**src/rtl/apu_reg_bank_if.sv**
```systemverilog
// apu_reg_bank_if: CPU-side bus into the APU register bank (address, data, rw, select, read data).
interface apu_reg_bank_if #(parameter int DATA_W = 8);
  logic [15:0]       sys_addr;
  logic [DATA_W-1:0] sys_data;
  logic              sys_rw;
  logic              sel;
  logic [DATA_W-1:0] rd_data;
  modport master (output sys_addr, sys_data, sys_rw, sel, input rd_data);
  modport slave  (input sys_addr, sys_data, sys_rw, sel, output rd_data);
endinterface

```
**src/rtl/apu_reg_bank.sv**
```systemverilog
// apu_reg_bank: multi-channel APU register bank with write strobes, channel enables and restart handshake.
// Define APU_REG_READBACK_EN to return register contents and enables on reads.
module apu_reg_bank #(
  parameter int CHANNELS    = 5,
  parameter int REGS_PER_CH = 4,
  parameter int DATA_W      = 8,
  parameter int ADDR_W      = 5
) (
  input  logic                                   dclk,
  input  logic                                   n_reset,
  apu_reg_bank_if.slave                          bus,
  output logic [CHANNELS*REGS_PER_CH*DATA_W-1:0] o_regs,
  output logic [CHANNELS*REGS_PER_CH-1:0]        o_wr_strobe,
  output logic [CHANNELS-1:0]                    o_enable,
  output logic [CHANNELS-1:0]                    o_restart_req,
  input  logic [CHANNELS-1:0]                    i_restart_ack
);
  localparam int NREG       = CHANNELS * REGS_PER_CH;
  localparam int STATUS_IDX = NREG;
  logic [DATA_W-1:0]            r_regs [NREG];
  logic [NREG-1:0]              r_strobe;
  logic [CHANNELS-1:0]          r_enable;
  logic [CHANNELS-1:0]          r_restart;
  logic [DATA_W-1:0]            r_rd;
  logic                         w_we;
  logic                         w_re;
  logic                         w_status_wr;
  logic [ADDR_W-1:0]            w_idx;
  logic [NREG-1:0]              w_hit;
  logic [CHANNELS-1:0]          w_set;
  logic [CHANNELS-1:0]          w_keep;
  logic [DATA_W-1:0]            w_rd_val;
  logic [DATA_W+2*CHANNELS-1:0] w_stat;
  logic                         w_unused;
  assign w_we        = bus.sel & bus.sys_rw;
  assign w_re        = bus.sel & ~bus.sys_rw;
  assign w_idx       = bus.sys_addr[ADDR_W-1:0];
  assign w_status_wr = w_we && w_idx == ADDR_W'(STATUS_IDX);
  // channels being disabled by a status write drop their pending restart
  assign w_keep      = w_status_wr ? bus.sys_data[CHANNELS-1:0] : '1;
`ifdef APU_REG_READBACK_EN
  assign w_stat = {{DATA_W{1'b0}}, r_enable, r_restart};
`else
  assign w_stat = {{(DATA_W+CHANNELS){1'b0}}, r_restart};
`endif
  assign w_unused = ^{bus.sys_addr[15:ADDR_W], w_stat[DATA_W+2*CHANNELS-1:DATA_W]};
  always_comb begin
    w_hit = '0;
    for (int i = 0; i < NREG; i++) w_hit[i] = w_we && w_idx == ADDR_W'(i);
  end
  always_comb begin
    w_set = '0;
    for (int c = 0; c < CHANNELS; c++) w_set[c] = w_hit[c*REGS_PER_CH+REGS_PER_CH-1] & r_enable[c];
  end
  always_comb begin
    w_rd_val = w_idx == ADDR_W'(STATUS_IDX) ? w_stat[DATA_W-1:0] : '0;
`ifdef APU_REG_READBACK_EN
    for (int i = 0; i < NREG; i++) if (w_idx == ADDR_W'(i)) w_rd_val = r_regs[i];
`endif
  end
  always_ff @(posedge dclk or negedge n_reset) begin
    if (!n_reset) begin
      for (int i = 0; i < NREG; i++) r_regs[i] <= '0;
      r_strobe  <= '0;
      r_enable  <= '0;
      r_restart <= '0;
      r_rd      <= '0;
    end else begin
      for (int i = 0; i < NREG; i++) if (w_hit[i]) r_regs[i] <= bus.sys_data;
      r_strobe <= w_hit;
      if (w_status_wr) r_enable <= bus.sys_data[CHANNELS-1:0];
      r_restart <= w_set | (r_restart & ~i_restart_ack & w_keep);
      if (w_re) r_rd <= w_rd_val;
    end
  end
  for (genvar i = 0; i < NREG; i++) begin : g_regs
    assign o_regs[i*DATA_W +: DATA_W] = r_regs[i];
  end
  assign o_wr_strobe   = r_strobe;
  assign o_enable      = r_enable;
  assign o_restart_req = r_restart;
  assign bus.rd_data   = r_rd;
endmodule
```
**src/flat_wrapper.sv**
```systemverilog
// flat-port wrapper written by rule: the top's interface ports become plain ports
module apu_reg_bank_flat 
#(
  parameter int CHANNELS    = 5,
  parameter int REGS_PER_CH = 4,
  parameter int DATA_W      = 8,
  parameter int ADDR_W      = 5
)
  (dclk, n_reset, o_regs, o_wr_strobe, o_enable, o_restart_req, i_restart_ack, bus_sys_addr, bus_sys_data, bus_sys_rw, bus_sel, bus_rd_data);
  apu_reg_bank_if #(.DATA_W(DATA_W)) bus_i ();
  input  logic dclk;
  input  logic n_reset;
  output logic [CHANNELS*REGS_PER_CH*DATA_W-1:0] o_regs;
  output logic [CHANNELS*REGS_PER_CH-1:0] o_wr_strobe;
  output logic [CHANNELS-1:0] o_enable;
  output logic [CHANNELS-1:0] o_restart_req;
  input  logic [CHANNELS-1:0] i_restart_ack;
  input wire logic [$bits(bus_i.sys_addr)-1:0] bus_sys_addr;
  input wire logic [$bits(bus_i.sys_data)-1:0] bus_sys_data;
  input wire logic [$bits(bus_i.sys_rw)-1:0] bus_sys_rw;
  input wire logic [$bits(bus_i.sel)-1:0] bus_sel;
  output wire logic [$bits(bus_i.rd_data)-1:0] bus_rd_data;
  assign bus_i.sys_addr = bus_sys_addr;
  assign bus_i.sys_data = bus_sys_data;
  assign bus_i.sys_rw = bus_sys_rw;
  assign bus_i.sel = bus_sel;
  assign bus_rd_data = bus_i.rd_data;
  apu_reg_bank #(.CHANNELS(CHANNELS), .REGS_PER_CH(REGS_PER_CH), .DATA_W(DATA_W), .ADDR_W(ADDR_W)) u_core (.dclk(dclk), .n_reset(n_reset), .bus(bus_i), .o_regs(o_regs), .o_wr_strobe(o_wr_strobe), .o_enable(o_enable), .o_restart_req(o_restart_req), .i_restart_ack(i_restart_ack));
endmodule
```
**config.mk**
```make
export PLATFORM = ihp-sg13g2
export DESIGN_NAME = apu_reg_bank_flat
export DESIGN_NICKNAME = d
export VERILOG_FILES = /design/src/rtl/apu_reg_bank_if.sv /design/src/rtl/apu_reg_bank.sv /design/src/flat_wrapper.sv
export SDC_FILE = /design/constraint.sdc
export NUM_CORES = 1
export LEC_CHECK = 0
export BUFFER_PORTS_ARGS = -buffer_cell sg13g2_buf_2
export CORE_AREA = 20 20 199 202
export DETAILED_ROUTE_END_ITERATION = 8
export DIE_AREA = 0 0 219 222
export HOLD_SLACK_MARGIN = 0.05
export PLACE_DENSITY_LB_ADDON = 0.08
export SLEW_MARGIN = 10
export SYNTH_ARGS = -nofsm -noshare
export SYNTH_HDL_FRONTEND = slang
export SYNTH_SLANG_ARGS = --single-unit
export TNS_END_PERCENT = 1
```
**constraint.sdc**
```tcl
create_clock -name dclk -period 1.5 [get_ports dclk]
set_input_delay 0.3 -clock dclk [delete_from_list [all_inputs] [get_ports dclk]]
set_output_delay 0.3 -clock dclk [all_outputs]
set_load 0.02 [all_outputs]
```
# Yosys cells after proc, flatten, opt, wreduce, memory -nomap -nowiden
# Cells that the tools add are included.
dict set report op_classes {
  add_sub_neg 0
  n_mul 0
  div_mod_pow 0
  magnitude_cmp 0
  n_eq_ne 20
  shifts 0
  muxes 2
  bitwise 12
  n_reduce_logical 22
}
# operator n
set op_table {}
lappend op_table {{$eq A5 B4 Y1 const B} 8}
lappend op_table {{$eq A5 B5 Y1 const B} 5}
lappend op_table {{$logic_and A1 B1 Y1} 21}
lappend op_table {{$eq A5 B3 Y1 const B} 4}
lappend op_table {{$and A5 B5 Y5} 2}
lappend op_table {{$eq A5 B2 Y1 const B} 2}
lappend op_table {{$mux W5} 2}
lappend op_table {{$and A1 B1 Y1} 7}
lappend op_table {{$eq A5 B1 Y1 const B} 1}
lappend op_table {{$logic_not A5 Y1} 1}
lappend op_table {{$not A5 Y5} 1}
lappend op_table {{$or A5 B5 Y5} 1}
lappend op_table {{$not A1 Y1} 1}
dict set report totals {
  register_bits 198
  latch_bits 0
  ram_bits 0
  romBits 0
  output_inout_bits 198
  wordCells 80
  n_memories 0
}

# Logic depth before layout (Yosys ltp)
# Gate-level depths: netlist of the first run.
dict set report logic_depth {
  word_depth 5
  depth_mapped 6
  mapped_depth_nobuf 3
}

# Least setup slack after synthesis of the first run
# OpenSTA, ideal clock, no wires.
dict set report synth_timing {
  path_type {in2reg}
  startpoint {in bus_sys_addr[4]}
  endpoint {reg u_core.r_regs (netlist bit u_core.o_regs[88])}
  setup_time_ps 122
  arrival_ps 983
  t_required_ps 1378
  setup_slack_ps 395
  path_stages 6
  cell_sequence {nand3b_1 buf_4 buf_16 nor4_2 buf_8 mux2_1}
}
dict set report synth_between {
  elab_chain_cells 2
}
# element line
set synth_lines {}
lappend synth_lines {{start, declared} flat_wrapper.sv:18} ;# input wire logic [$bits(bus_i.sys_addr)-1:0] bus_sys_addr;
lappend synth_lines {{$eq A5 B4 Y1} apu_reg_bank.sv:49} ;# for (int i = 0; i < NREG; i++) w_hit[i] = w_we && w_idx == ADDR_W'(i);
lappend synth_lines {{$logic_and A1 B1 Y1} apu_reg_bank.sv:49}
lappend synth_lines {{end, declared} apu_reg_bank.sv:20} ;# logic [DATA_W-1:0] r_regs [NREG];
# Every way passes these cells.
# A chain may end at the register's enable or synchronous reset.

# Worst setup path in the final report of the first run
dict set report layout_timing {
  startpoint {reg u_core.r_enable[3], in the netlist u_core.o_enable[3]}
  endpoint {out o_enable[3]}
}
# element line
set layout_lines {}
lappend layout_lines {{start, declared} apu_reg_bank.sv:22} ;# logic [CHANNELS-1:0] r_enable;
lappend layout_lines {{start signal, assigned} apu_reg_bank.sv:71} ;# if (w_status_wr) r_enable <= bus.sys_data[CHANNELS-1:0];
lappend layout_lines {{end, declared} flat_wrapper.sv:15} ;# output logic [CHANNELS-1:0] o_enable;
# No word-level cell between the ends.

==> results of run 1 <==
[stage by stage]
step / instances / hold WS [ns] / power, uW / util / cell area [um2]
finish: 799 / 0.133 / 14100 / 0.558 / 17700
detailed placement: 747 / 0.279 / 9480 / 0.510 / 16200
global route: 799 / 0.112 / 14500 / 0.558 / 17700
floorplan: 490 / 0.322 / 8730 / - / 14100
CTS: 799 / 0.112 / 14200 / 0.558 / 17700
global placement: 747 / 0.277 / 9460 / 0.510 / 16200
[logic make-up after synthesis]
kind of cell    Yosys count  share of synthesized area
flops                   195                      0.676
compound gates           10                    0.00642
buf+inv                  61                     0.0552
other cells               1                   0.000514
mux                     165                      0.212
simple gates             56                     0.0499
[cells in the mapped netlist, drive strengths merged]
library cell	number	share of area
dfrbpq	195	0.68
mux2	165	0.21
buf	48	0.050
nor3	19	0.021
inv	13	0.0050
nand2b	10	0.0072
o21ai	10	0.0064
nand2	8	0.0041
nor4	7	0.0069
or4	6	0.0062
or2	2	0.0013
or3	2	0.0018
nand3	1	0.00064
nand3b	1	0.00090
tielo	1	0.00051
[sequential cells by signal, indices dropped and copies added (netlist names)]
signal / cells
u_core.o_restart_req: 5
u_core.o_enable: 5
u_core.o_regs: 160
u_core.bus.rd_data: 5
u_core.o_wr_strobe: 20
[how the worst min path moves through the flow]
stage | to | slack (ns) | cells past startpoint
after detailed placement | u_core.bus.rd_data[1]$_DFFE_PN0P_ | 0.28 | 2
after CTS | u_core.o_restart_req[2]$_DFF_PN0_ | 0.11 | 3
final | u_core.o_restart_req[2]$_DFF_PN0_ | 0.13 | 3
after floorplan | u_core.bus.rd_data[0]$_DFFE_PN0P_ | 0.32 | 2
after global placement | u_core.bus.rd_data[0]$_DFFE_PN0P_ | 0.28 | 2
after global routing | u_core.o_restart_req[2]$_DFF_PN0_ | 0.11 | 3
[worst reg2reg max path: stages (launching register included)]
cell,delay [ns]
dfrbpq_1,0.23
inv_1,0.05
or4_1,0.21
o21ai_1,0.04
[power by group through the flow]
stage	Clock [uW]	Combinational, uW	Sequential [uW]
3_5_place_dp	0	1390	8090
3_3_place_gp	0	1380	8090
2_1_floorplan	0	375	8360
4_1_cts	4740	1390	8040
6_report	4710	1360	8030
5_1_grt	4970	1470	8080
[routing by layer]
metal,track usage,vias to the layer above
Metal5,0,-
Metal2,0.205,2244
Metal3,0.140,20
Metal4,0,0
Metal1,-,2467
[cell type report]
class	instances	share of cell area
Tie cell	3	0.00123
Multi-Input combinational cell	231	0.214
Timing Repair Buffer	305	0.155
Clock buffer	49	0.0850
Clock inverter	3	0.000923
Sequential cell	195	0.540
Inverter	13	0.00400
==> results.sh, run 1 <==
export IMPL_num_vias=4731
export IMPL_postCtsSetupBuffers=0
export IMPL_synth_cell_types=22
export IMPL_syn_to_final_growth_pct=25.2
export IMPL_drtIter0Drc=129
export IMPL_finish_net_count=831
export IMPL_p_comb_frac=0.097
export IMPL_r2r_start="u_core.o_enable[3]$_DFFE_PN0P_"
export IMPL_dr_wl_metal4_um=119
export IMPL_finalClockSkew_ns=0.00273
export IMPL_fin_ws_ns=0.468
export IMPL_clock_sinks=195
export IMPL_ios=231
export IMPL_worstPathArrival_ns=0.73
export IMPL_r2r_end="u_core.o_restart_req[3]$_DFF_PN0_"
export IMPL_crit_end="o_enable[3]"
export IMPL_vias_per_cell=5.92
export IMPL_yosys_register_bits=195
export IMPL_preCtsSetupSlack_ns=0.0800
export IMPL_p_leak_uw=1.02
export IMPL_place_gp_congestion=0.582
export IMPL_max_freq_mhz=969
export IMPL_layout_commonest_cell="buf_2"
export IMPL_rsz0062_at_grt="false"
export IMPL_clkTransAtPathRegs_ns=0.03
export IMPL_setup_worst_path_start_class="flip-flop"
export IMPL_most_common_layout_cells="buf_2 (240), dfrbpq_1 (195), mux2_1 (165)"
export IMPL_status="complete, but fails checks"
export IMPL_post_route_drc_count=0
export IMPL_cp_cell_sequence="buf_2"
export IMPL_clock_latency_ns=0.37
export IMPL_top_layer_used="Metal4"
export IMPL_drt_wl_total_um=30700
export IMPL_num_antenna_cells=0
export IMPL_grt_first_pass_wirelength_um=44900
export IMPL_numPortBuffers=216
export IMPL_path_depth=1
export IMPL_grt_overflow=0
export IMPL_wl_metal3_um=14500
export IMPL_tightest_slew_ns=0.265
export IMPL_synthesis_area_mm2=0.0141
export IMPL_relSlewSlack=0.894
export IMPL_firstDrtPassIters=4
export IMPL_grt_util_all_layers=0.0846
export IMPL_cts_buffers=49
export IMPL_powerDensity_mw_per_mm2=797
export IMPL_yosys_warnings=1
export IMPL_hold_viol_final=0
export IMPL_maxCapViolCount=0
export IMPL_register_area_mm2=0.00955
export IMPL_multiInputGateArea_mm2=0.00379
export IMPL_die_x_um=219
export IMPL_antenna_found_initial=0
export IMPL_hold_buffers=0
export IMPL_postCtsResizedCells=0
export IMPL_cts_htree_levels=5
export IMPL_fillers=1605
export IMPL_r2r_cells=3
export IMPL_grt_max_degree=17
export IMPL_crit_type="flip-flop to output port"
export IMPL_crit_buf_inv=1
export IMPL_fp_dieH_um=222
export IMPL_p_seq_frac=0.570
export IMPL_cpPeakStageDelay_ns=0.23
export IMPL_p_sw_uw=2510
export IMPL_required_ns=1.20
export IMPL_drive_above_1_share=0.398
export IMPL_routedWlPerCell_um=38.4
export IMPL_synth_seq_area_share=0.676
export IMPL_place_hpwl_um=24000
export IMPL_cp_slowest_cell="dfrbpq_1"
export IMPL_initial_core_util=0.445
export IMPL_hp_start="i_restart_ack[2]"
export IMPL_cts_tree="done"
export IMPL_synth_cells=488
export IMPL_min_path_type="input pin to flip-flop"
export IMPL_p_sw_frac=0.178
export IMPL_fp_row_count=47
export IMPL_ant_nets=0
export IMPL_period_minus_slack_ns=1.03
export IMPL_avgSynthCellArea_um2=29.0
export IMPL_worst_r2r_setup_slack_ns=0.84
export IMPL_crit_path_end_kind="output port"
export IMPL_slew_violations=0
export IMPL_peakVddDrop_mv=7.09
export IMPL_cts_buffer_depth=3
export IMPL_setup_tns_ns=0
export IMPL_p_clk_frac=0.334
export IMPL_cp_max_fo=3
export IMPL_coreArea_mm2=0.0317
export IMPL_cts_root_buf="buf_8"
export IMPL_timing_final_crit_share=0.688
export IMPL_fanout_violations=1
export IMPL_internal_power_uw=11600
export IMPL_n_tap_cell=0
export IMPL_cp_top_family="flip-flops"
export IMPL_grt_pass1_vias=5423
export IMPL_wirelength_metal2_um=16100
export IMPL_violations="fanout limit"
export IMPL_dieArea_mm2=0.0486
export IMPL_setup_viol=0
export IMPL_crit_start="u_core.o_enable[3]$_DFFE_PN0P_"
(Power assumes the default switching activity.)
==> run 2, diff against run 1 <==
clock period = 1 ns   (was 1.5 ns; I/O delays follow)
==> results.sh, run 2 (same netlist as run 1, synthesis figures left out) <==
export IMPL_multiInputGateArea_mm2=0.00379
export IMPL_drive_above_1_share=0.435
export IMPL_path_depth=1
export IMPL_hold_viol_final=0
export IMPL_grt_overflow=0
export IMPL_most_common_layout_cells="buf_2 (239), dfrbpq_1 (195), mux2_1 (165)"
export IMPL_grt_pass1_vias=5624
export IMPL_slew_violations=0
export IMPL_internal_power_uw=17500
export IMPL_antenna_found_initial=0
export IMPL_rsz0062_at_grt="false"
export IMPL_design_area_mm2=0.0187
export IMPL_min_path_type="input pin to asynchronous set/reset pin"
export IMPL_setup_viol=0
export IMPL_p_clk_frac=0.332
export IMPL_crit_path_end_kind="output port"
export IMPL_firstDrtPassIters=4
export IMPL_post_route_drc_count=0
export IMPL_cp_cell_sequence="buf_2"
export IMPL_cts_tree="done"
export IMPL_final_util=0.589
export IMPL_p_seq_frac=0.566
export IMPL_p_comb_frac=0.102
export IMPL_num_antenna_cells=0
export IMPL_ios=231
export IMPL_clkTransAtPathRegs_ns=0.03
export IMPL_final_cell_count_no_fill=839
export IMPL_peakVddDrop_mv=11.2
export IMPL_maxCapViolCount=0
export IMPL_dieArea_mm2=0.0486
export IMPL_n_tap_cell=0
export IMPL_grt_first_pass_wirelength_um=45100
export IMPL_postCtsResizedCells=0
export IMPL_drtIter0Drc=169
export IMPL_vias_per_cell=5.77
export IMPL_worstPathArrival_ns=0.73
export IMPL_initial_core_util=0.445
export IMPL_crit_type="flip-flop to output port"
export IMPL_worst_r2r_setup_slack_ns=0.35
export IMPL_layout_commonest_cell="buf_2"
export IMPL_numPortBuffers=216
export IMPL_p_sw_uw=3790
export IMPL_max_freq_mhz=1080
export IMPL_clock_latency_ns=0.37
export IMPL_fin_ws_ns=0.0741
export IMPL_dpl_instance_area_mm2=0.0171
export IMPL_routedWlPerCell_um=37.0
export IMPL_cts_htree_levels=5
export IMPL_cts_buffer_depth=3
export IMPL_cp_top_family="flip-flops"
export IMPL_r2r_cells=3
export IMPL_relSlewSlack=0.922
export IMPL_period_minus_slack_ns=0.926
export IMPL_register_area_mm2=0.00955
export IMPL_dp_cells=782
export IMPL_grt_max_degree=17
export IMPL_drt_wl_total_um=31100
export IMPL_powerDensity_mw_per_mm2=1140
export IMPL_ant_nets=0
export IMPL_coreArea_mm2=0.0317
export IMPL_preCtsSetupSlack_ns=-0.180
export IMPL_status="complete, but fails checks"
export IMPL_setup_worst_path_start_class="flip-flop"
export IMPL_fp_dieH_um=222
export IMPL_fillers=1560
export IMPL_fanout_violations=1
export IMPL_required_ns=0.80
export IMPL_num_vias=4845
export IMPL_cp_slowest_cell="dfrbpq_1"
export IMPL_cts_buffers=49
export IMPL_wl_metal3_um=14300
export IMPL_fp_row_count=47
export IMPL_p_leak_uw=0.979
export IMPL_place_gp_congestion=0.588
export IMPL_tightest_slew_ns=0.195
export IMPL_wirelength_metal2_um=16500
export IMPL_finalClockSkew_ns=0.00435
export IMPL_finish_net_count=871
export IMPL_cp_max_fo=3
export IMPL_grt_util_all_layers=0.0848
export IMPL_violations="fanout limit"
export IMPL_cpPeakStageDelay_ns=0.23
export IMPL_clock_sinks=195
export IMPL_cts_root_buf="buf_8"
export IMPL_p_sw_frac=0.178
export IMPL_dr_wl_metal4_um=225
export IMPL_place_hpwl_um=24400
export IMPL_largest_reg_flops=160
export IMPL_crit_buf_inv=1
export IMPL_die_x_um=219
export IMPL_syn_to_final_growth_pct=32.3
export IMPL_timing_final_crit_share=0.926
-- run 2: worst paths after layout --
| kind | end | startpoint |
|---|---|---|
| setup / recovery | o_enable[3] | u_core.o_enable[3]$_DFFE_PN0P_ |
| max in group asynchronous | u_core.o_wr_strobe[13]$_DFF_PN0_ | n_reset |
| setup reg to reg | u_core.o_restart_req[3]$_DFF_PN0_ | u_core.o_enable[3]$_DFFE_PN0P_ |
| hold reg to reg | u_core.bus.rd_data[4]$_DFFE_PN0P_ | u_core.bus.rd_data[4]$_DFFE_PN0P_ |
| min in group dclk | u_core.o_regs[109]$_DFFE_PN0P_ | bus_sys_data[5] |
| hold / removal | u_core.o_wr_strobe[17]$_DFF_PN0_ | n_reset |
-- run 2: final cells by class --
cell class,instances,area share
clock buffer,49,0.0805
inverter,13,0.00379
sequential,195,0.511
clock inverter,3,0.000874
multi-input combinational,231,0.203
timing repair buffer,345,0.200
tie,3,0.00116
-- run 2: repair_timing --
| item | CTS | global route |
|---|---|---|
| hold buffers | 5 | 0 |
| endpoints found under the hold margin | 5 | 0 |
| setup buffers | 0 | 0 |
-- run 2: per-stage QoR --
step	TNS, ns	power, uW	hold slack [ns]
final	0	21300	0.0751
after global routing	0	21900	0.0549
after CTS	0	21400	0.0553
after detailed placement	-21.77	14300	0.278
after global placement	-19.56	14300	0.275
after floorplan	-0.0431	13100	0.297
-- run 2: routing by layer --
| layer | global-route usage | up-vias | share of wire |
|---|---|---|---|
| Metal1 | - | 2541 | - |
| Metal2 | 0.205 | 2277 | 0.53 |
| Metal3 | 0.141 | 27 | 0.46 |
| Metal4 | 0.000368 | 0 | 0.0072 |
| Metal5 | 0 | - | 0 |
-- run 2: power groups by stage --
| stage | Clock, uW | Combinational (uW) | Sequential [uW] |
|---|---|---|---|
| after floorplan | 0 | 562 | 12500 |
| after global placement | 0 | 2180 | 12100 |
| after detailed placement | 0 | 2210 | 12100 |
| after CTS | 7130 | 2220 | 12100 |
| after global routing | 7450 | 2340 | 12100 |
| final | 7060 | 2180 | 12000 |
==> run 3, diff against run 2 <==
ABC_CLOCK_PERIOD_IN_PS = 1000   (was unset)
CTS_BUF_LIST = sg13g2_buf_16   (was unset)
PLACE_DENSITY = 0.71   (was unset)
PLACE_DENSITY_LB_ADDON = unset   (was 0.08)
==> results.sh, run 3 (same netlist as run 1, synthesis figures left out) <==
export IMPL_ant_nets=0
export IMPL_fillers=1461
export IMPL_final_cell_count_no_fill=838
export IMPL_r2r_start="u_core.o_enable[4]$_DFFE_PN0P_"
export IMPL_cp_max_fo=8
export IMPL_whs_ns=0.118
export IMPL_grt_max_degree=17
export IMPL_cpPeakStageDelay_ns=0.16
export IMPL_cts_root_buf="buf_16"
export IMPL_layout_commonest_cell="buf_2"
export IMPL_numPortBuffers=216
export IMPL_maxCapViolCount=0
export IMPL_powerDensity_mw_per_mm2=1260
export IMPL_dieArea_mm2=0.0486
export IMPL_p_leak_uw=0.974
export IMPL_drt_wl_total_um=32100
export IMPL_place_hpwl_um=24900
export IMPL_finish_net_count=870
export IMPL_syn_to_final_growth_pct=35.8
export IMPL_fp_row_count=47
export IMPL_max_freq_mhz=1100
export IMPL_grt_pass1_vias=5613
export IMPL_hold_buffers=0
export IMPL_setup_worst_path_start_class="input pin"
export IMPL_clock_latency_ns=0.30
export IMPL_ios=231
export IMPL_num_antenna_cells=0
export IMPL_cpMostUsedCell="buf_4"
export IMPL_coreArea_mm2=0.0317
export IMPL_grt_overflow=0
export IMPL_cts_htree_levels=5
export IMPL_slew_violations=0
export IMPL_n_tap_cell=0
export IMPL_crit_type="input pin to flip-flop"
export IMPL_fp_dieH_um=222
export IMPL_rsz0062_at_grt="false"
export IMPL_worstPathArrival_ns=1.07
export IMPL_clkTransAtPathRegs_ns=0.02
export IMPL_most_common_layout_cells="buf_2 (248), dfrbpq_1 (195), mux2_1 (165)"
export IMPL_tightest_slew_ns=0.251
export IMPL_peakVddDrop_mv=25.6
export IMPL_status="complete, but fails checks"
export IMPL_required_ns=1.16
export IMPL_grt_first_pass_wirelength_um=46600
export IMPL_cp_cell_sequence="buf_2 > buf_1 > nand3_1 > buf_4 > buf_8 > or3_1 > buf_4 > mux2_1"
export IMPL_fin_ws_ns=0.0896
export IMPL_finalClockSkew_ns=0.00403
export IMPL_cts_buffers=49
export IMPL_register_area_mm2=0.00955
export IMPL_vias_per_cell=5.96
export IMPL_relSlewSlack=0.900
export IMPL_cp_slowest_cell="or3_1"
export IMPL_total_power_uw=24100
export IMPL_cts_buffer_depth=3
export IMPL_largest_reg_flops=160
export IMPL_setup_viol=0
export IMPL_postCtsSetupBuffers=0
export IMPL_grt_util_all_layers=0.0870
export IMPL_crit_start="bus_sys_addr[4]"
export IMPL_dp_cells=784
export IMPL_period_minus_slack_ns=0.910
export IMPL_clock_sinks=195
export IMPL_hold_viol_final=0
export IMPL_num_vias=4993
export IMPL_drtIter0Drc=162
export IMPL_crit_path_end_kind="flip-flop"
export IMPL_r2r_end="u_core.o_restart_req[4]$_DFF_PN0_"
export IMPL_antenna_found_initial=0
export IMPL_initial_core_util=0.445
export IMPL_worst_r2r_setup_slack_ns=0.37
export IMPL_multiInputGateArea_mm2=0.00379
export IMPL_min_path_type="input pin to flip-flop"
export IMPL_place_gp_congestion=0.605
export IMPL_crit_end="u_core.o_regs[128]$_DFFE_PN0P_"
export IMPL_die_x_um=219
export IMPL_cts_tree="done"
export IMPL_violations="fanout limit"
export IMPL_preCtsSetupSlack_ns=-0.197
export IMPL_postCtsResizedCells=0
export IMPL_setup_tns_ns=0
export IMPL_routedWlPerCell_um=38.3
export IMPL_drive_above_1_share=0.430
export IMPL_firstDrtPassIters=4
export IMPL_fanout_violations=1
export IMPL_r2r_cells=3
export IMPL_timing_final_crit_share=0.910
export IMPL_post_route_drc_count=0
-- run 3: cell count changes in the layout (fill, tap and decap cells not counted), sizes merged --
cell         before  now
buf             389  391
dlygate4sd3       5    2
-- run 3: routing by layer --
| metal | vias to the layer above | track usage | wire length (um) |
|---|---|---|---|
| Metal4 | 4 | 0 | 209 |
| Metal3 | 46 | 0.149 | 15400 |
| Metal1 | 2541 | - | - |
| Metal2 | 2402 | 0.206 | 16400 |
| Metal5 | - | 0 | 9 |
-- run 3: critical path: cells and delay by family --
kind	cells	cell delay [ns]
multiplexers	1	0.14
AND/OR/NAND/NOR	2	0.25
buffers and inverters	5	0.48
-- run 3: cell type report --
cell class	instances	share of cell area
multi-input combinational	231	0.198
sequential	195	0.498
tie	3	0.00113
timing repair buffer	344	0.183
clock buffer	49	0.116
clock inverter	3	0.000851
inverter	13	0.00369
-- run 3: worst min-delay path by stage --
stage / from / cells past startpoint / to / slack [ns]
floorplan: n_reset / 0 / u_core.bus.rd_data[0]$_DFFE_PN0P_ / 0.30
global placement: u_core.bus.rd_data[4]$_DFFE_PN0P_ / 2 / u_core.bus.rd_data[4]$_DFFE_PN0P_ / 0.27
detailed placement: u_core.bus.rd_data[4]$_DFFE_PN0P_ / 2 / u_core.bus.rd_data[4]$_DFFE_PN0P_ / 0.29
CTS: i_restart_ack[0] / 3 / u_core.o_restart_req[0]$_DFF_PN0_ / 0.11
global route: i_restart_ack[4] / 3 / u_core.o_restart_req[4]$_DFF_PN0_ / 0.06
finish: i_restart_ack[4] / 3 / u_core.o_restart_req[4]$_DFF_PN0_ / 0.12
-- run 3: report_power, final --
part	total [uW]	internal, uW	switching [uW]
Clock	9880	7100	2770
Combinational	2170	979	1190
Sequential	12100	11700	333
-- run 3: through the flow --
stage          utilization  cell area (um2)
3_3_place_gp         0.533            16900
3_5_place_dp         0.533            16900
6_report             0.605            19200
5_1_grt              0.605            19200
4_1_cts              0.604            19200
2_1_floorplan            -            14100
